## src/rtl/riscv_ctrl_pkg.sv

```systemverilog
// ---------------------------------------------------------------------------
// riscv_ctrl_pkg
// Shared definitions for the RV32I issue controller.
// Holds the decoded control-word layout, operand-forwarding select codes,
// the issue FSM state type and small helpers that pull register-use
// information out of a control word.
// ---------------------------------------------------------------------------
package riscv_ctrl_pkg;

  // Decoded control word layout:
  // {Rs1, Rs2, Rd, Rs1_Sel, Rs2_Sel, Rd_Sel, RW, FS, MW, BHW, U, PL, JB, BC}
  localparam int CW_W        = 35;
  localparam int RS1_HI      = 34;
  localparam int RS1_LO      = 30;
  localparam int RS2_HI      = 29;
  localparam int RS2_LO      = 25;
  localparam int RD_HI       = 24;
  localparam int RD_LO       = 20;
  localparam int RS1_SEL_BIT = 19;
  localparam int RS2_SEL_BIT = 18;
  localparam int RD_SEL_HI   = 17;
  localparam int RD_SEL_LO   = 16;
  localparam int RW_BIT      = 15;
  localparam int FS_HI       = 14;
  localparam int FS_LO       = 9;
  localparam int MW_BIT      = 8;
  localparam int BHW_HI      = 7;
  localparam int BHW_LO      = 6;
  localparam int U_BIT       = 5;
  localparam int PL_BIT      = 4;
  localparam int JB_BIT      = 3;
  localparam int BC_HI       = 2;
  localparam int BC_LO       = 0;

  // Rd_Sel value that writes back load data.
  localparam logic [1:0] RD_SEL_LOAD = 2'b00;

  // Operand source select carried with each issued instruction.
  localparam logic [1:0] FWD_RF  = 2'b00;
  localparam logic [1:0] FWD_MEM = 2'b01;
  localparam logic [1:0] FWD_WB  = 2'b10;

  typedef logic [4:0] reg_addr_t;

  typedef enum logic {
    RUN   = 1'b0,
    FLUSH = 1'b1
  } issue_state_e;

  function automatic reg_addr_t cw_rs1(input logic [CW_W-1:0] cw);
    return cw[RS1_HI:RS1_LO];
  endfunction

  function automatic reg_addr_t cw_rs2(input logic [CW_W-1:0] cw);
    return cw[RS2_HI:RS2_LO];
  endfunction

  function automatic reg_addr_t cw_rd(input logic [CW_W-1:0] cw);
    return cw[RD_HI:RD_LO];
  endfunction

  // A register operand is read when its select picks the regfile, or for
  // PC-relative non-jump forms that always consume both sources.
  function automatic logic cw_reads_rs1(input logic [CW_W-1:0] cw);
    return ~cw[RS1_SEL_BIT] | (cw[PL_BIT] & ~cw[JB_BIT]);
  endfunction

  // Stores read Rs2 as data even though the ALU B-input is the immediate.
  function automatic logic cw_reads_rs2(input logic [CW_W-1:0] cw);
    return ~cw[RS2_SEL_BIT] | cw[MW_BIT] | (cw[PL_BIT] & ~cw[JB_BIT]);
  endfunction

  // x0 is hard-wired, so a write to it is never a producer.
  function automatic logic cw_writes(input logic [CW_W-1:0] cw);
    return cw[RW_BIT] & (cw[RD_HI:RD_LO] != '0);
  endfunction

  function automatic logic cw_is_load(input logic [CW_W-1:0] cw);
    return cw[RW_BIT] & (cw[RD_SEL_HI:RD_SEL_LO] == RD_SEL_LOAD)
         & ~cw[MW_BIT] & ~cw[PL_BIT];
  endfunction

  // Youngest producer wins: the instruction leaving EX is newer than the one
  // leaving MEM, so its result is the architecturally correct one.
  function automatic logic [1:0] fwd_sel(input reg_addr_t rs,
                                         input reg_addr_t ex_rd,
                                         input logic      ex_wr,
                                         input reg_addr_t mem_rd,
                                         input logic      mem_wr);
    if (ex_wr && (ex_rd == rs))        return FWD_MEM;
    else if (mem_wr && (mem_rd == rs)) return FWD_WB;
    else                               return FWD_RF;
  endfunction

endpackage

```

## src/rtl/issue_ctrl_if.sv

```systemverilog
// ---------------------------------------------------------------------------
// issue_ctrl_if
// Bundles the decode-side handshake, the execute-side control and the
// registered ID/EX outputs of the issue controller.
//   id_valid/id_control_word/id_immediate  decode -> issue
//   id_ready                               issue  -> decode
//   ex_ready/ex_redirect                   execute -> issue
//   ex_valid/ex_control_word/ex_immediate  issue  -> execute (ID/EX register)
//   ex_fwd_a/ex_fwd_b                      operand source selects
//   fetch_flush                            issue  -> fetch
//   hazard_count                           saturating load-use bubble count
// master: the surrounding pipeline; slave: issue_ctrl.
// ---------------------------------------------------------------------------
interface issue_ctrl_if #(
  parameter int CNT_W = 16
);
  import riscv_ctrl_pkg::*;

  logic            id_valid;
  logic [CW_W-1:0] id_control_word;
  logic [31:0]     id_immediate;
  logic            id_ready;
  logic            ex_ready;
  logic            ex_redirect;
  logic            ex_valid;
  logic [CW_W-1:0] ex_control_word;
  logic [31:0]     ex_immediate;
  logic [1:0]      ex_fwd_a;
  logic [1:0]      ex_fwd_b;
  logic            fetch_flush;
  logic [CNT_W-1:0] hazard_count;

  modport master (
    output id_valid, id_control_word, id_immediate, ex_ready, ex_redirect,
    input  id_ready, ex_valid, ex_control_word, ex_immediate,
           ex_fwd_a, ex_fwd_b, fetch_flush, hazard_count
  );

  modport slave (
    input  id_valid, id_control_word, id_immediate, ex_ready, ex_redirect,
    output id_ready, ex_valid, ex_control_word, ex_immediate,
           ex_fwd_a, ex_fwd_b, fetch_flush, hazard_count
  );

endinterface

```

## src/rtl/issue_hazard_detect.sv

```systemverilog
// ---------------------------------------------------------------------------
// issue_hazard_detect
// Combinational register-use comparison between the decode instruction and
// the instructions ahead of it.
//   id_valid, id_cw   instruction waiting in decode
//   ex_valid, ex_cw   contents of the ID/EX register (instruction in EX)
//   mem_rd, mem_wr    destination shadow of the instruction in MEM
//   ex_rd, ex_wr      destination shadow of the instruction in EX
//   hazard            load in EX feeds a source of the decode instruction
//   fwd_a, fwd_b      operand source selects for the decode instruction
// ---------------------------------------------------------------------------
module issue_hazard_detect
  import riscv_ctrl_pkg::*;
(
  input  logic            id_valid,
  input  logic [CW_W-1:0] id_cw,
  input  logic            ex_valid,
  input  logic [CW_W-1:0] ex_cw,
  input  reg_addr_t       mem_rd,
  input  logic            mem_wr,
  output reg_addr_t       ex_rd,
  output logic            ex_wr,
  output logic            hazard,
  output logic [1:0]      fwd_a,
  output logic [1:0]      fwd_b
);

  reg_addr_t id_rs1;
  reg_addr_t id_rs2;
  logic      ex_ld;
  logic      rs1_hit;
  logic      rs2_hit;

  assign id_rs1 = cw_rs1(id_cw);
  assign id_rs2 = cw_rs2(id_cw);
  assign ex_rd  = cw_rd(ex_cw);
  assign ex_wr  = ex_valid & cw_writes(ex_cw);

  // A load into x0 produces nothing, so it can never stall a consumer.
  assign ex_ld   = ex_valid & cw_is_load(ex_cw) & (ex_rd != '0);
  assign rs1_hit = cw_reads_rs1(id_cw) & (id_rs1 == ex_rd);
  assign rs2_hit = cw_reads_rs2(id_cw) & (id_rs2 == ex_rd);
  assign hazard  = id_valid & ex_ld & (rs1_hit | rs2_hit);

  // A load still in EX could select FWD_MEM here, but the hazard stall
  // always separates it from its consumer first, so that value never issues.
  assign fwd_a = fwd_sel(id_rs1, ex_rd, ex_wr, mem_rd, mem_wr);
  assign fwd_b = fwd_sel(id_rs2, ex_rd, ex_wr, mem_rd, mem_wr);

endmodule

```

## src/rtl/issue_ctrl.sv

```systemverilog
// ---------------------------------------------------------------------------
// issue_ctrl
// Issue stage between decode and execute. Owns the ID/EX register, stalls
// one cycle on a load-use dependency, squashes wrong-path decode output for
// FLUSH_CYCLES cycles after a taken branch/jump, and attaches forwarding
// selects to each issued instruction.
//   clk, rst_n  pipeline clock, asynchronous active-low reset
//   bus         issue_ctrl_if.slave (decode handshake, EX control, ID/EX
//               outputs, fetch_flush, hazard_count)
// Parameters:
//   FLUSH_CYCLES  post-redirect cycles of discarded decode output (1..7)
//   CNT_W         width of the saturating load-use bubble counter
// ex_ready=0 freezes every register, the FSM and the counters.
// ---------------------------------------------------------------------------
module issue_ctrl
  import riscv_ctrl_pkg::*;
#(
  parameter int FLUSH_CYCLES = 2,
  parameter int CNT_W        = 16
) (
  input  logic       clk,
  input  logic       rst_n,
  issue_ctrl_if.slave bus
);

  localparam logic [2:0]       FLUSH_LOAD = 3'(FLUSH_CYCLES - 1);
  localparam logic [CNT_W-1:0] CNT_MAX    = '1;

  issue_state_e     state_q, state_d;
  logic [2:0]       cnt_q, cnt_d;

  logic             ex_valid_q;
  logic [CW_W-1:0]  ex_cw_q;
  logic [31:0]      ex_imm_q;
  logic [1:0]       fwd_a_q, fwd_b_q;
  reg_addr_t        mem_rd_q;
  logic             mem_wr_q;
  logic [CNT_W-1:0] hz_cnt_q;

  reg_addr_t        ex_rd;
  logic             ex_wr;
  logic             hazard;
  logic [1:0]       fwd_a, fwd_b;

  logic             id_ready;
  logic             fetch_flush;
  logic             issue_id;
  logic             count_hz;

  issue_hazard_detect u_hazard (
    .id_valid (bus.id_valid),
    .id_cw    (bus.id_control_word),
    .ex_valid (ex_valid_q),
    .ex_cw    (ex_cw_q),
    .mem_rd   (mem_rd_q),
    .mem_wr   (mem_wr_q),
    .ex_rd    (ex_rd),
    .ex_wr    (ex_wr),
    .hazard   (hazard),
    .fwd_a    (fwd_a),
    .fwd_b    (fwd_b)
  );

  // Next-state and handshake decode. Anything not issuing the decode
  // instruction loads a bubble into ID/EX.
  always_comb begin
    // NOTE: every signal driven here gets a default first; a path that left
    // one unassigned would infer a latch.
    state_d     = state_q;
    cnt_d       = cnt_q;
    id_ready    = bus.ex_ready;
    issue_id    = 1'b0;
    count_hz    = 1'b0;
    fetch_flush = 1'b0;

    case (state_q)
      RUN: begin
        if (bus.ex_redirect && bus.ex_ready) begin
          // Wrong-path decode slot is consumed and dropped; the redirect
          // also masks any hazard seen in the same cycle.
          id_ready    = 1'b1;
          fetch_flush = 1'b1;
          state_d     = FLUSH;
          cnt_d       = FLUSH_LOAD;
        end else if (hazard) begin
          id_ready = 1'b0;
          count_hz = bus.ex_ready;
        end else begin
          issue_id = bus.id_valid;
        end
      end

      FLUSH: begin
        // Only bubbles sit in EX here, so ex_redirect cannot be genuine.
        fetch_flush = 1'b1;
        if (bus.ex_ready) begin
          if (cnt_q == '0) state_d = RUN;
          else             cnt_d   = cnt_q - 3'd1;
        end
      end

      default: state_d = RUN;
    endcase
  end

  // NOTE: sequential state uses non-blocking assignments so every register
  // samples pre-edge values, independent of statement order.
  always_ff @(posedge clk or negedge rst_n) begin
    if (!rst_n) begin
      // NOTE: the datapath half of ID/EX is reset as well, because a bubble
      // must read as an all-zero word from the first cycle.
      state_q    <= RUN;
      cnt_q      <= '0;
      ex_valid_q <= 1'b0;
      ex_cw_q    <= '0;
      ex_imm_q   <= '0;
      fwd_a_q    <= FWD_RF;
      fwd_b_q    <= FWD_RF;
      mem_rd_q   <= '0;
      mem_wr_q   <= 1'b0;
      hz_cnt_q   <= '0;
    end else if (bus.ex_ready) begin
      state_q    <= state_d;
      cnt_q      <= cnt_d;
      ex_valid_q <= issue_id;
      ex_cw_q    <= issue_id ? bus.id_control_word : '0;
      ex_imm_q   <= issue_id ? bus.id_immediate    : '0;
      fwd_a_q    <= issue_id ? fwd_a : FWD_RF;
      fwd_b_q    <= issue_id ? fwd_b : FWD_RF;
      // The instruction leaving EX becomes the MEM-stage producer.
      mem_rd_q   <= ex_rd;
      mem_wr_q   <= ex_wr;
      if (count_hz && (hz_cnt_q != CNT_MAX)) begin
        hz_cnt_q <= hz_cnt_q + 1'b1;
      end
    end
  end

  assign bus.id_ready        = id_ready;
  assign bus.fetch_flush     = fetch_flush;
  assign bus.ex_valid        = ex_valid_q;
  assign bus.ex_control_word = ex_cw_q;
  assign bus.ex_immediate    = ex_imm_q;
  assign bus.ex_fwd_a        = fwd_a_q;
  assign bus.ex_fwd_b        = fwd_b_q;
  assign bus.hazard_count    = hz_cnt_q;

endmodule

```

## src/flat_wrapper.sv

```systemverilog
// flat-port wrapper written by rule: the top's interface ports become plain ports
module issue_ctrl_flat import riscv_ctrl_pkg::*;
#(
  parameter int FLUSH_CYCLES = 2,
  parameter int CNT_W        = 16
)
  (clk, rst_n, bus_id_valid, bus_id_control_word, bus_id_immediate, bus_ex_ready, bus_ex_redirect, bus_id_ready, bus_ex_valid, bus_ex_control_word, bus_ex_immediate, bus_ex_fwd_a, bus_ex_fwd_b, bus_fetch_flush, bus_hazard_count);
  issue_ctrl_if #(.CNT_W(CNT_W)) bus_i ();
  input  logic clk;
  input  logic rst_n;
  input wire logic [$bits(bus_i.id_valid)-1:0] bus_id_valid;
  input wire logic [$bits(bus_i.id_control_word)-1:0] bus_id_control_word;
  input wire logic [$bits(bus_i.id_immediate)-1:0] bus_id_immediate;
  input wire logic [$bits(bus_i.ex_ready)-1:0] bus_ex_ready;
  input wire logic [$bits(bus_i.ex_redirect)-1:0] bus_ex_redirect;
  output wire logic [$bits(bus_i.id_ready)-1:0] bus_id_ready;
  output wire logic [$bits(bus_i.ex_valid)-1:0] bus_ex_valid;
  output wire logic [$bits(bus_i.ex_control_word)-1:0] bus_ex_control_word;
  output wire logic [$bits(bus_i.ex_immediate)-1:0] bus_ex_immediate;
  output wire logic [$bits(bus_i.ex_fwd_a)-1:0] bus_ex_fwd_a;
  output wire logic [$bits(bus_i.ex_fwd_b)-1:0] bus_ex_fwd_b;
  output wire logic [$bits(bus_i.fetch_flush)-1:0] bus_fetch_flush;
  output wire logic [$bits(bus_i.hazard_count)-1:0] bus_hazard_count;
  assign bus_i.id_valid = bus_id_valid;
  assign bus_i.id_control_word = bus_id_control_word;
  assign bus_i.id_immediate = bus_id_immediate;
  assign bus_i.ex_ready = bus_ex_ready;
  assign bus_i.ex_redirect = bus_ex_redirect;
  assign bus_id_ready = bus_i.id_ready;
  assign bus_ex_valid = bus_i.ex_valid;
  assign bus_ex_control_word = bus_i.ex_control_word;
  assign bus_ex_immediate = bus_i.ex_immediate;
  assign bus_ex_fwd_a = bus_i.ex_fwd_a;
  assign bus_ex_fwd_b = bus_i.ex_fwd_b;
  assign bus_fetch_flush = bus_i.fetch_flush;
  assign bus_hazard_count = bus_i.hazard_count;
  issue_ctrl #(.FLUSH_CYCLES(FLUSH_CYCLES), .CNT_W(CNT_W)) u_core (.clk(clk), .rst_n(rst_n), .bus(bus_i));
endmodule
```

## config.mk

```make
export PLATFORM = ihp-sg13g2
export DESIGN_NAME = issue_ctrl_flat
export DESIGN_NICKNAME = d
export VERILOG_FILES = /design/src/rtl/riscv_ctrl_pkg.sv /design/src/rtl/issue_ctrl_if.sv /design/src/rtl/issue_hazard_detect.sv /design/src/rtl/issue_ctrl.sv /design/src/flat_wrapper.sv
export SDC_FILE = /design/constraint.sdc
export NUM_CORES = 1
export LEC_CHECK = 0
export ABC_AREA = 1
export BUFFER_PORTS_ARGS = -buffer_cell sg13g2_buf_1
export CAP_MARGIN = 20
export CORE_UTILIZATION = 52
export DETAILED_ROUTE_END_ITERATION = 7
export GPL_ROUTABILITY_DRIVEN = 0
export PLACE_DENSITY = 0.82
export SLEW_MARGIN = 20
export SYNTH_ARGS = -nofsm -noshare
export SYNTH_HDL_FRONTEND = slang
export SYNTH_SLANG_ARGS = --single-unit
```

## constraint.sdc

```tcl
create_clock -name clk -period 1.9 [get_ports clk]
set_clock_uncertainty 0.1 [all_clocks]
set_input_delay 0.095 -clock clk [delete_from_list [all_inputs] [get_ports clk]]
set_output_delay 0.095 -clock clk [all_outputs]
set_load 0.05 [all_outputs]
```

## ihp-sg13g2_excerpts/config.mk

```make
# From ihp-sg13g2/config.mk (excerpt)
# A value set with ?= is a default, which the design's own settings replace.
export DONT_USE_CELLS += \
sg13g2_lgcp_1 \
sg13g2_sighold \
sg13g2_slgcp_1 \
sg13g2_dfrbp_2
export MIN_ROUTING_LAYER    ?= Metal2
export MAX_ROUTING_LAYER    ?= Metal5
```

## ihp-sg13g2_excerpts/tech.lef

```lef
# From ihp-sg13g2/lef/sg13g2_tech.lef (excerpt)
LAYER Metal2
  TYPE ROUTING ;
  DIRECTION VERTICAL ;
  PITCH 0.48 ;
  WIDTH 0.20 ;
END Metal2
LAYER Metal3
  TYPE ROUTING ;
  DIRECTION HORIZONTAL ;
  PITCH 0.42 ;
  WIDTH 0.20 ;
END Metal3
LAYER Metal4
  TYPE ROUTING ;
  DIRECTION VERTICAL ;
  PITCH 0.48 ;
  WIDTH 0.20 ;
END Metal4
LAYER Metal5
  TYPE ROUTING ;
  DIRECTION HORIZONTAL ;
  PITCH 0.42 ;
  WIDTH 0.20 ;
END Metal5
# From ihp-sg13g2/lef/sg13g2_stdcell.lef (excerpt)
SITE CoreSite
  CLASS CORE ;
  SIZE 0.48 BY 3.78 ;
END CoreSite
```

## ihp-sg13g2_excerpts/setRC.tcl

```tcl
# From ihp-sg13g2/setRC.tcl (excerpt)
# Resistance in kohm and capacitance in pF, per um of wire. Final timing uses extracted values instead.
set_layer_rc -layer Metal2 -resistance 2.53519E-03 -capacitance 1.69121E-04
set_layer_rc -layer Metal3 -resistance 1.54329E-03 -capacitance 1.82832E-04
set_layer_rc -layer Metal4 -resistance 6.31424E-04 -capacitance 1.66454E-04
set_layer_rc -layer Metal5 -resistance 6.84051E-04 -capacitance 8.57431E-05
set_wire_rc -signal -resistance 2.07259E-03 -capacitance 1.73072E-04
set_wire_rc -clock -resistance 2.48603E-03 -capacitance 1.44812E-04
```

## ihp-sg13g2_excerpts/cells.lib

```liberty
/* An excerpt, not the whole library; the values are those that the flow read. It holds, for a
   selection of cell families, the type with the most instances after synthesis of the first run. It
   also covers part of the worst setup path after layout of the first run. Delay tables are given
   for some arcs of that path, cut to the rows and columns near its slews and loads. Everything else
   is left out. */
/* ihp-sg13g2/lib/sg13g2_stdcell_typ_1p20V_25C.lib */
library (sg13g2_stdcell_typ_1p20V_25C) {
  delay_model : table_lookup;
  capacitive_load_unit (1,pf);
  leakage_power_unit : "1pW";
  time_unit : "1ns";
  voltage_unit : "1V";
  input_threshold_pct_fall : 50;
  input_threshold_pct_rise : 50;
  nom_temperature : 25;
  nom_voltage : 1.2;
  output_threshold_pct_fall : 50;
  output_threshold_pct_rise : 50;
  slew_lower_threshold_pct_fall : 20;
  slew_lower_threshold_pct_rise : 20;
  slew_upper_threshold_pct_fall : 80;
  slew_upper_threshold_pct_rise : 80;
  operating_conditions (sg13g2_stdcell_typ_1p20V_25C) {
    process : 1;
    temperature : 25;
    voltage : 1.2;
  }
  lu_table_template (TIMING_DELAY_7x7ds1) {
    variable_1 : input_net_transition;
    variable_2 : total_output_net_capacitance;
  }
  cell (sg13g2_dfrbpq_1) {
    area : 48.9888;
    cell_leakage_power : 510.516;
    pin (Q) {
      direction : "output";
      function : "IQ";
    }
    pin (CLK) {
      direction : "input";
      capacitance : 0.00276968;
    }
    pin (D) {
      direction : "input";
      capacitance : 0.00141962;
    }
    pin (RESET_B) {
      direction : "input";
      capacitance : 0.00508666;
    }
    ff (IQ,IQN) {
      clear : "RESET_B'";
      clocked_on : "CLK";
      next_state : "D";
    }
  }
  cell (sg13g2_dlygate4sd3_1) {
    area : 16.3296;
    pin (X) {
      direction : "output";
      function : "A";
      timing () {
        related_pin : "A";
        timing_sense : positive_unate;
        timing_type : combinational;
        cell_rise (TIMING_DELAY_7x7ds1) {
          index_1 ("0.0186, 0.0966");
          index_2 ("0.001, 0.0234");
          values ( \
            "0.345051, 0.422955", \
            "0.385669, 0.463611" \
          );
        }
      }
    }
    pin (A) {
      direction : "input";
      capacitance : 0.00150175;
    }
  }
  cell (sg13g2_inv_1) {
    area : 5.4432;
    cell_leakage_power : 63.0032;
    pin (Y) {
      direction : "output";
      function : "!(A)";
    }
    pin (A) {
      direction : "input";
      capacitance : 0.00286745;
    }
  }
  cell (sg13g2_nand2_1) {
    area : 7.2576;
    cell_leakage_power : 81.2456;
    pin (Y) {
      direction : "output";
      function : "!(A*B)";
      timing () {
        related_pin : "A";
        timing_sense : negative_unate;
        timing_type : combinational;
        cell_fall (TIMING_DELAY_7x7ds1) {
          index_1 ("0.0186, 0.0966");
          index_2 ("0.001, 0.0234, 0.039");
          values ( \
            "0.0301493, 0.124142, 0.187883", \
            "0.0529312, 0.165599, 0.230177" \
          );
        }
      }
    }
    pin (A) {
      direction : "input";
      capacitance : 0.00288593;
    }
    pin (B) {
      direction : "input";
      capacitance : 0.00297812;
    }
  }
  cell (sg13g2_nor2_1) {
    area : 7.2576;
    pin (Y) {
      direction : "output";
      function : "!(A+B)";
      timing () {
        related_pin : "B";
        timing_sense : negative_unate;
        timing_type : combinational;
        cell_rise (TIMING_DELAY_7x7ds1) {
          index_1 ("0.0186, 0.0966, 0.174");
          index_2 ("0.001, 0.0234");
          values ( \
            "0.0354437, 0.167884", \
            "0.0583183, 0.203188", \
            "0.0706742, 0.236449" \
          );
        }
      }
    }
    pin (A) {
      direction : "input";
      capacitance : 0.00304068;
    }
    pin (B) {
      direction : "input";
      capacitance : 0.00291906;
    }
  }
  cell (sg13g2_xnor2_1) {
    area : 14.5152;
    pin (Y) {
      direction : "output";
      function : "!(A^B)";
      timing () {
        related_pin : "B";
        timing_sense : non_unate;
        timing_type : combinational;
        cell_rise (TIMING_DELAY_7x7ds1) {
          index_1 ("0.0966, 0.174");
          index_2 ("0.001, 0.0234");
          values ( \
            "0.0754391, 0.216223", \
            "0.0931871, 0.250497" \
          );
        }
      }
    }
    pin (A) {
      direction : "input";
      capacitance : 0.00562179;
    }
    pin (B) {
      direction : "input";
      capacitance : 0.00508831;
    }
  }
}
```

[Use of the excerpt's cells after synthesis of the first run]
Cells by type
  dfrbpq_1: count 98, area of all instances 4800.9 µm²
  inv_1: count 96, area of all instances 522.5 µm²
  nand2_1: count 93, area of all instances 675.0 µm²
  nor2_1: count 19, area of all instances 137.9 µm²
  xnor2_1: count 15, area of all instances 217.7 µm²
  other types (18): count 197, area of all instances 1903.3 µm²
  total: count 518, area of all instances 8257.3 µm²

[Cell delays on the worst setup path of the routed design of the first run]
With extracted wires. A load is pins plus wire; the timer also models wire resistance, so a delay can differ from the table's value at that load.
Start of the path
  path kind: input port to flip-flop
  input arrival: 0.0950 ns
Arc by arc
  dlygate4sd3_1: pins A->X, edge in and out rise->rise, wire delay to the input 0.0001 ns, input slew 0.0001 ns, output load 0.0062 pF, arc delay 0.3536 ns
  buf_1: pins A->X, edge in and out rise->rise, wire delay to the input 0.0001 ns, input slew 0.0457 ns, output load 0.0301 pF, arc delay 0.1455 ns
  xnor2_1: pins B->Y, edge in and out rise->rise, wire delay to the input 0.0007 ns, input slew 0.1286 ns, output load 0.0094 pF, arc delay 0.1383 ns
  nand3_1: pins C->Y, edge in and out rise->fall, wire delay to the input 0.0001 ns, input slew 0.1170 ns, output load 0.0060 pF, arc delay 0.1192 ns
  nor2_1: pins B->Y, edge in and out fall->rise, wire delay to the input 0.0001 ns, input slew 0.0828 ns, output load 0.0132 pF, arc delay 0.1315 ns
  o21ai_1: pins B1->Y, edge in and out rise->fall, wire delay to the input 0.0003 ns, input slew 0.1296 ns, output load 0.0039 pF, arc delay 0.0719 ns
  nand2_1: pins B->Y, edge in and out fall->rise, wire delay to the input 0.0000 ns, input slew 0.0530 ns, output load 0.0048 pF, arc delay 0.0500 ns
  nand2_1: pins A->Y, edge in and out rise->fall, wire delay to the input 0.0000 ns, input slew 0.0386 ns, output load 0.0167 pF, arc delay 0.1051 ns
  nor3_2: pins C->Y, edge in and out fall->rise, wire delay to the input 0.0003 ns, input slew 0.1092 ns, output load 0.0194 pF, arc delay 0.1583 ns
  buf_2: pins A->X, edge in and out rise->rise, wire delay to the input 0.0004 ns, input slew 0.1592 ns, output load 0.0234 pF, arc delay 0.1484 ns
  buf_1: pins A->X, edge in and out rise->rise, wire delay to the input 0.0001 ns, input slew 0.0609 ns, output load 0.0245 pF, arc delay 0.1367 ns
  nand3_1: pins B->Y, edge in and out rise->fall, wire delay to the input 0.0003 ns, input slew 0.1062 ns, output load 0.0075 pF, arc delay 0.1234 ns
  nand2_2: pins B->Y, edge in and out fall->rise, wire delay to the input 0.0001 ns, input slew 0.0938 ns, output load 0.0052 pF, arc delay 0.0555 ns
At the end point
  arrival time: 1.8350 ns
  required time: 2.0215 ns
  path slack: 0.1864 ns

==> results of run 1 <==
## flip-flops by register name, indices dropped and copies added (netlist names)
| signal | flops |
|---|---|
| u_core.bus.ex_control_word | 35 |
| u_core.bus.ex_fwd_b | 2 |
| u_core.bus.hazard_count | 16 |
| u_core.state_q | 1 |
| u_core.bus.ex_valid | 1 |
| u_core.bus.ex_immediate | 32 |
| u_core.bus.ex_fwd_a | 2 |
| u_core.mem_rd_q | 5 |
| u_core.mem_wr_q | 1 |
| u_core.cnt_q | 3 |
## cell type report
class                           count  area (um^2)  share of cell area, %
Clock buffer                       18          399                   3.55
Clock inverter                     14         76.2                  0.677
Inverter                           96          523                   4.64
Multi-Input combinational cell    302         2740                   24.4
Sequential cell                    98         4810                   42.7
Timing Repair Buffer              283         2710                   24.1
## critical path, delay by kind of cell
kind / cells / cell delay (ps)
buffers and inverters: 4 / 790
AND/OR/NAND/NOR: 7 / 750
XOR/XNOR: 1 / 140
AO/OA/AOI/OAI: 1 / 70
## how the worst max path moves through the flow
stage                                              to  slack, ps  cells after the start
after floorplan            u_core.bus.hazard_count[4]          3                     12
after global placement    u_core.bus.ex_immediate[29]        250                     11
after detailed placement  u_core.bus.ex_immediate[29]        130                     14
after CTS                 u_core.bus.ex_immediate[29]         90                     14
after global routing      u_core.bus.ex_immediate[29]         -3                     14
final                     u_core.bus.hazard_count[11]        190                     13
## per-stage QoR
step	power (mW)	area, um^2	utilization (%)
after floorplan	3.77	8260	-
after global placement	4.03	9630	63.6
after detailed placement	4.06	9640	63.6
after CTS	5.30	11200	74.2
after global routing	5.50	11300	74.3
final	5.32	11300	74.3
## power breakdown
| part | switching, mW | internal [mW] |
|---|---|---|
| combinational | 0.663 | 0.287 |
| clock | 0.516 | 0.664 |
| sequential | 0.0943 | 3.09 |
## metal layers
layer | vias up | share of wire, % | global-route usage (%)
Metal1 | 2275 | - | -
Metal2 | 2048 | 49 | 28.2
Metal3 | 195 | 44 | 16.1
Metal4 | 0 | 6.8 | 1.05
Metal5 | - | 0 | 0
## layout by cell type, fill, tap and decap left out, drive strengths merged, types with 2 or more instances in the layout
cell and n:
xnor2 15, nand3 26, nand4 3, nand3b 2, buf 232, a21o 2
inv 110, nand2 115, dlygate4sd3 69, dfrbpq 98, xor2 5, nor2b 9
nor3 10, a21oi 11, nor2 19, o21ai 81
## cell families after synthesis
group / synth area share [%]
compound gates: 10.7
xor+xnor: 3.52
buf+inv: 8.64
flops: 58.1
simple gates: 19.0
## timing repair
item	4_1_cts	5_1_grt
setup endpoints to repair	0	45
hold endpoints to repair	69	0
setup buffers	0	0
resized for setup	0	6
hold buffers	69	0
==> qor.yml, run 1 <==
outcome: "complete, but fails checks"
violations: "fanout limit"
antenna_left: 0
worstReg2RegStart: "u_core.bus.ex_control_word[20]"
drc: 0
endpoint_kind: "register"
finalHoldViolCount: 0
firstDrtPassIters: 5
clkSlewWorstSetupHoldPaths_ps: 40
worstMarginPinSlew_ps: 247
syn_nets: 590
path_max_fanout: 6
place_inst: 710
hp-class: "input pin to register"
wl_metal3_um: 9060
cap_violations: 0
die_w_um: 161
n_fill_cell: 621
vias_per_cell: 5.57
drive_gt1_share_pct: 6.54
root_buffer: "buf_4"
arrival_ps: 1840
path_cells: "dlygate4sd3_1 > buf_1 > xnor2_1 > nand3_1 > nor2_1 > o21ai_1 > nand2_1 > nand2_1 > nor3_2 > buf_2 > buf_1 > nand3_1 > nand2_2"
reg2reg_to: "u_core.bus.hazard_count[11]"
p_leak_nw: 332
slew_viol_final: 0
clockBufferDepth: 2
numCtsBuffers: 17
grt_usage_pct: 10.9
layout.cells.non_filler: 811
h-tree-depth: 4
timing.hold.ws_ps: 45.4
cts_sinks: 98
synth-seq-cells: 98
nets: 870
syn_area_um2: 8260
wl_metal4_um: 1410
synth.top_cell.area_share_pct: 58.1
place_worst_setup_slack_ps: 128
area_growth_pct: 36.3
grt_pass1_vias: 4531
layout_setup_ws_ps: 186
place_hpwl_um: 14200
avgSynthCellArea_um2: 15.9
wl_per_cell_um: 25.4
reg2reg_setup_slack_ps: 190
drv_fanout: 1
grt-ovfl-total: 0
cts_tree: "built"
synth-seq-area-share_pct: 58.1
synth.most_common_cell: "dfrbpq_1"
die_h_um: 161
fin_crit_sh_pct: 90.2
ys_warn_count: 1
grt_pass1_wl_um: 32200
startpoint_type: "input pin"
portBuffers: 161
syn-instance-count: 518
cp.required_ps: 2020
tap_cells: 0
p_per_area_nw_per_um2: 473
grt_max_degree: 17
yosys.area.top_type: "dfrbpq_1"
whs_path_depth: 6
min_period_ps: 1710
slew_headroom_pct: 90.1
setup_violations: 0
floorplan.die_area_um2: 25900
synth_common_cells: "98 x dfrbpq_1, 96 x inv_1, 93 x nand2_1, 81 x o21ai_1, 26 x nand3_1"
synth_area_leaders: "dfrbpq_1 58%, o21ai_1 8.9%, nand2_1 8.2%, inv_1 6.3%, nand2_2 2.9%"
coreArea_um2: 15200
routed_wl_um: 20600
crit_start: "bus_id_control_word[25]"
r2r_cells: 11
antennaDiodeCount: 0
vdd_drop_max_v: 0.00929
start_util_pct: 54.5
crit_type: "input pin to register"
clk_latency_ps: 340
metal2_length_um: 10100
max_stage_delay_ps: 350
slowest_stage: "dlygate4sd3_1"
setup_tns_ps: 0
min-delay-start: "bus_id_valid"
holdPathEnd: "u_core.bus.ex_control_word[16]"
num_vias: 4518
rows: 32
rsz0062_at_grt: "yes"
drt-initial-drc-count: 371
ys_types: 23
max_freq_ghz: 0.584
synth_ff_type: "dfrbpq_1"
antenna_found_initial: 0
pin_count: 162
Power figures use the tool's default switching activity.
==> run 2: changes to the inputs <==
- ABC_AREA: 1 -> not set
==> run 2 against run 1 <==
  * The flow still finishes with violations (fanout limit)
  * Count of clock-buffer cells in the layout fell by 1
  * Sequential share of layout area rose by 0.85 points
  * Highest routed layer unchanged
  * Clock power barely moved
  * Die area rose by 1.3%
  * Synthesized cell count fell by 8.9%
  * Critical path type is now register to output port
  * Largest power group unchanged
  * Global-route usage fell by 0.90 points
  * Power fell by 7.6%
  * Maximum frequency fell by 2.1%
  * Critical endpoint is now bus_id_ready
  * Critical path depth fell by 6
==> qor.yml, run 2 <==
outcome: "complete, but fails checks"
violations: "fanout limit"
wl_per_cell_um: 25.7
routed_wl_um: 19400
min-delay-start: "bus_ex_ready"
vdd_drop_max_v: 0.00746
arrival_ps: 1550
holdPathEnd: "u_core.cnt_q[2]"
synth_area_leaders: "dfrbpq_1 57%, o21ai_1 8.2%, nand2_1 7.1%, xor2_1 5.4%, inv_1 4.9%"
grt_max_degree: 17
drt-initial-drc-count: 228
ys_types: 30
slew_viol_final: 0
tap_cells: 0
reg2reg_setup_slack_ps: 200
h-tree-depth: 4
drive_gt1_share_pct: 3.18
synth_common_cells: "98 x dfrbpq_1, 82 x nand2_1, 76 x o21ai_1, 75 x inv_1, 31 x xor2_1"
p_leak_nw: 379
cts_tree: "built"
clkSlewWorstSetupHoldPaths_ps: 40
antennaDiodeCount: 0
n_fill_cell: 705
setup_tns_ps: 0
p_total_mw: 4.91
clk_latency_ps: 340
setup_violations: 0
clockBufferDepth: 2
grt_pass1_wl_um: 30100
synth.top_cell.area_share_pct: 57.2
synth_ff_type: "dfrbpq_1"
rows: 33
metal2_length_um: 10800
layout_commonest_cell: "buf_1"
synth-seq-area-share_pct: 57.2
antenna_found_initial: 0
path_cells: "nor4_2 > and2_1 > or2_1 > buf_1 > nor2_1 > a21oi_1 > buf_2"
pin_count: 162
crit_buf_inv: 2
cts_sinks: 98
cap_violations: 0
startpoint_type: "register"
largest_reg_flops: 35
p_per_area_nw_per_um2: 446
fin_crit_sh_pct: 92.1
nets: 814
endpoint_kind: "output port"
cp.required_ps: 1700
synth-seq-cells: 98
start_util_pct: 53.1
hp-class: "input pin to register"
min_period_ps: 1750
syn_nets: 544
syn_area_um2: 8400
place_hpwl_um: 14200
grt_pass1_vias: 4362
die_w_um: 162
cp_top_family: "simple AND/OR/NAND/NOR gates"
coreArea_um2: 15800
slew_headroom_pct: 90.1
worstMarginPinSlew_ps: 248
floorplan.die_area_um2: 26300
grt_usage_pct: 10.1
firstDrtPassIters: 5
avgSynthCellArea_um2: 17.8
root_buffer: "buf_4"
antenna_left: 0
finalHoldViolCount: 0
reg2reg_to: "u_core.bus.ex_immediate[30]"
die_h_um: 162
portBuffers: 161
highest_layer: "Metal4"
numCtsBuffers: 17
wl_metal4_um: 840
drv_fanout: 1
yosys.area.top_type: "dfrbpq_1"
crit_type: "register to output port"
worstReg2RegStart: "u_core.bus.ex_control_word[20]"
slowest_stage: "dfrbpq_1"
wl_metal3_um: 7730
rsz0062_at_grt: "no"
vias_per_cell: 5.62
area_growth_pct: 31.3
synth.most_common_cell: "dfrbpq_1"
ys_warn_count: 1
cts_setup_buffers: 0
path_max_fanout: 8
final_cell_mix: "200 x buf_1, 98 x dfrbpq_1, 89 x inv_1"
max_freq_ghz: 0.571
max_stage_delay_ps: 240
grt-ovfl-total: 0
whs_path_depth: 3
num_vias: 4235
syn-instance-count: 472
drc: 0
r2r_cells: 7
==> run 2: changes by cell type in the layout (fill, tap and decap cells not counted), sizes merged, moves of 14 or more <==
cell   before  now
nor4        1   16
xor2        5   31
nand2     115   82
nand3      26    9
xnor2      15    1
inv       110   89
==> run 2: how the worst max path moves through the flow <==
stage,start,end,slack [ps],cells after the start
final,u_core.bus.ex_control_word[22],bus_id_ready,150,7
after detailed placement,u_core.bus.ex_control_word[20],u_core.bus.ex_immediate[30],240,7
after CTS,u_core.bus.ex_control_word[22],bus_id_ready,90,7
after floorplan,u_core.bus.ex_control_word[22],bus_id_ready,350,7
after global routing,u_core.bus.ex_control_word[22],bus_id_ready,3,7
after global placement,u_core.bus.ex_control_word[21],u_core.bus.hazard_count[8],330,7
==> run 2: where the power goes <==
part           internal (mW)  total (mW)  switching, mW
combinational          0.243       0.682          0.439
sequential              2.99        3.06         0.0675
clock                  0.658        1.18          0.518
total                   3.89        4.91           1.02
==> run 2: cells by family after synthesis <==
family / count (synthesis) / synth area share [%]
flops: 98 / 57.2
compound gates: 88 / 9.79
mux: 8 / 1.73
simple gates: 148 / 15.3
xor+xnor: 32 / 5.53
buf+inv: 98 / 10.5
==> run 2: timing repair <==
| action | in CTS | in global routing |
|---|---|---|
| hold buffers | 70 | 0 |
| endpoints found under the hold margin | 72 | 0 |
| gates resized for setup | 0 | 1 |
| endpoints found under the setup margin | 0 | 1 |
==> run 2: layer usage <==
| metal | track usage, % | vias up |
|---|---|---|
| Metal1 | - | 2160 |
| Metal4 | 0.466 | 0 |
| Metal3 | 14.0 | 122 |
| Metal2 | 27.3 | 1953 |
| Metal5 | 0 | - |
==> run 2: tightest hold or removal path, cell delays in order <==
cell,delay [ps]
buf_1,90
buf_1,140
a21oi_1,100
==> run 2: per-stage QoR <==
step | utilization (%) | area (um^2) | worst slack (ps) | cells | hold slack, ps
6_report | 69.7 | 11000 | 150 | 754 | 16.4
5_1_grt | 69.7 | 11000 | 3.42 | 754 | 5.45
4_1_cts | 69.7 | 11000 | 87.5 | 754 | 14.7
3_5_place_dp | 59.5 | 9410 | 240 | 653 | 168
3_3_place_gp | 59.5 | 9410 | 333 | 653 | 163
2_1_floorplan | - | 8400 | 354 | 472 | 92.0
==> run 2: area by class of cell <==
type | count | area [um^2] | share of cell area, %
repair buffers | 274 | 2630 | 23.9
flip-flops and latches | 98 | 4800 | 43.6
inverters | 75 | 408 | 3.70
multi-input cells | 276 | 2710 | 24.6
clock buffers | 17 | 392 | 3.56
clock inverters | 14 | 76.2 | 0.691
==> run 3: changes to the inputs <==
- REMOVE_ABC_BUFFERS: not set -> 1
==> run 3 against run 2 <==
  * The run still ends with fanout limit unresolved
  * Clock power about the same
  * Largest power group unchanged
  * Largest cell class unchanged
  * Maximum frequency up 1.6%
  * Critical path depth down 1
  * Sequential power about the same
  * Critical endpoint unchanged
==> qor.yml, run 3 (synthesized netlist as in run 2, its figures left out) <==
outcome: "complete, but fails checks"
violations: "fanout limit"
p_per_area_nw_per_um2: 446
cp.required_ps: 1700
max_freq_ghz: 0.580
layout_setup_ws_ps: 177
portBuffers: 161
worstMarginPinSlew_ps: 257
seqPwrFrac_pct: 62.1
cap_violations: 0
grt_pass1_wl_um: 32000
antenna_found_initial: 0
largest_reg_flops: 35
layout_commonest_cell: "buf_1"
p_leak_nw: 378
cts_sinks: 98
h-tree-depth: 4
tap_cells: 0
clockBufferDepth: 2
antennaDiodeCount: 0
path_cells: "xor2_1 > nor3_1 > a22oi_1 > nor2_1 > a21oi_1 > buf_1"
antenna_left: 0
die_w_um: 162
grt_usage_pct: 10.9
setup_violations: 0
place_inst: 656
vdd_drop_max_v: 0.00794
slew_headroom_pct: 89.8
die_h_um: 162
num_vias: 4344
cts_tree: "built"
switching_share_pct: 21.1
p_int_mw: 3.89
crit_buf_inv: 1
grt_max_degree: 17
clkSlewWorstSetupHoldPaths_ps: 40
firstDrtPassIters: 4
endpoint_kind: "output port"
drive_gt1_share_pct: 2.91
pin_count: 162
path_depth: 6
numCtsBuffers: 17
reg2reg_setup_slack_ps: 250
clk_latency_ps: 340
vias_per_cell: 5.74
drt-initial-drc-count: 318
grt_pass1_vias: 4459
layout.cells.non_filler: 757
rsz0062_at_grt: "no"
comb_power_share_pct: 14.0
power.switching_mw: 1.04
nets: 817
hold_buffers: 70
routed_wl_um: 20800
cts_resized: 0
rows: 33
path_max_fanout: 6
hp-class: "input pin to asynchronous set/reset pin"
cp_top_family: "simple AND/OR/NAND/NOR gates"
drv_fanout: 1
fin_crit_sh_pct: 90.7
r2r_cells: 7
slowest_stage: "dfrbpq_1"
design_area_um2: 11000
grt-ovfl-total: 0
coreArea_um2: 15800
final_cell_mix: "205 x buf_1, 98 x dfrbpq_1, 89 x inv_1"
crit_type: "register to output port"
finalHoldViolCount: 0
startpoint_type: "register"
start_util_pct: 53.1
dpl_cell_area_um2: 9430
slew_viol_final: 0
place_worst_setup_slack_ps: 298
pwr-share-clk_pct: 23.9
p_total_mw: 4.93
root_buffer: "buf_4"
area_growth_pct: 31.5
drc: 0
wl_per_cell_um: 27.4
min_period_ps: 1720
max_stage_delay_ps: 240
floorplan.die_area_um2: 26300
cts_setup_buffers: 0
arrival_ps: 1530
place_hpwl_um: 14400
==> run 3: changes by cell type in the layout (fill, tap and decap cells not counted), sizes merged <==
cell / change
buf: +3
==> run 3: layout make-up <==
| cell class | instances | area [um^2] |
|---|---|---|
| Timing Repair Buffer | 277 | 2650 |
| Inverter | 75 | 408 |
| Fill cell | 712 | 4770 |
| Sequential cell | 98 | 4800 |
| Multi-Input combinational cell | 276 | 2710 |
| Clock inverter | 14 | 76.2 |
| Clock buffer | 17 | 392 |
==> run 3: path summary, 6_finish.rpt <==
check	start	end
max	u_core.bus.ex_control_word[22]	bus_id_ready
min	rst_n	u_core.bus.ex_immediate[27]
max reg2reg	u_core.bus.ex_control_word[22]	u_core.bus.hazard_count[3]
min reg2reg	u_core.bus.ex_fwd_a[0]	u_core.bus.ex_fwd_a[0]
max in group asynchronous	rst_n	u_core.bus.ex_fwd_b[1]
min in group clk	u_core.bus.ex_fwd_a[0]	u_core.bus.ex_fwd_a[0]
==> run 3: stage by stage <==
stage	TNS [ps]	hold WS, ps	utilization (%)
after floorplan	-93550	66.6	-
after global placement	0	164	59.7
after detailed placement	0	168	59.7
after CTS	0	73.3	69.8
after global routing	0	94.5	69.8
final	0	72.2	69.8
==> run 3: power by group through the flow <==
stage,sequential [mW],clock [mW],combinational [mW]
after floorplan,3.26,0,0.201
after global placement,3.08,0,0.573
after detailed placement,3.09,0,0.590
after CTS,3.06,1.21,0.678
after global routing,3.07,1.28,0.740
final,3.06,1.18,0.688
==> run 3: layer usage <==
metal / share of wire [%] / vias to the layer above / global-route usage (%) / wire length (um)
Metal5: 0 / - / 0 / 0
Metal4: 6.4 / 0 / 0.811 / 1320
Metal3: 44 / 166 / 16.2 / 9050
Metal2: 50 / 2014 / 27.9 / 10400
Metal1: - / 2164 / - / -
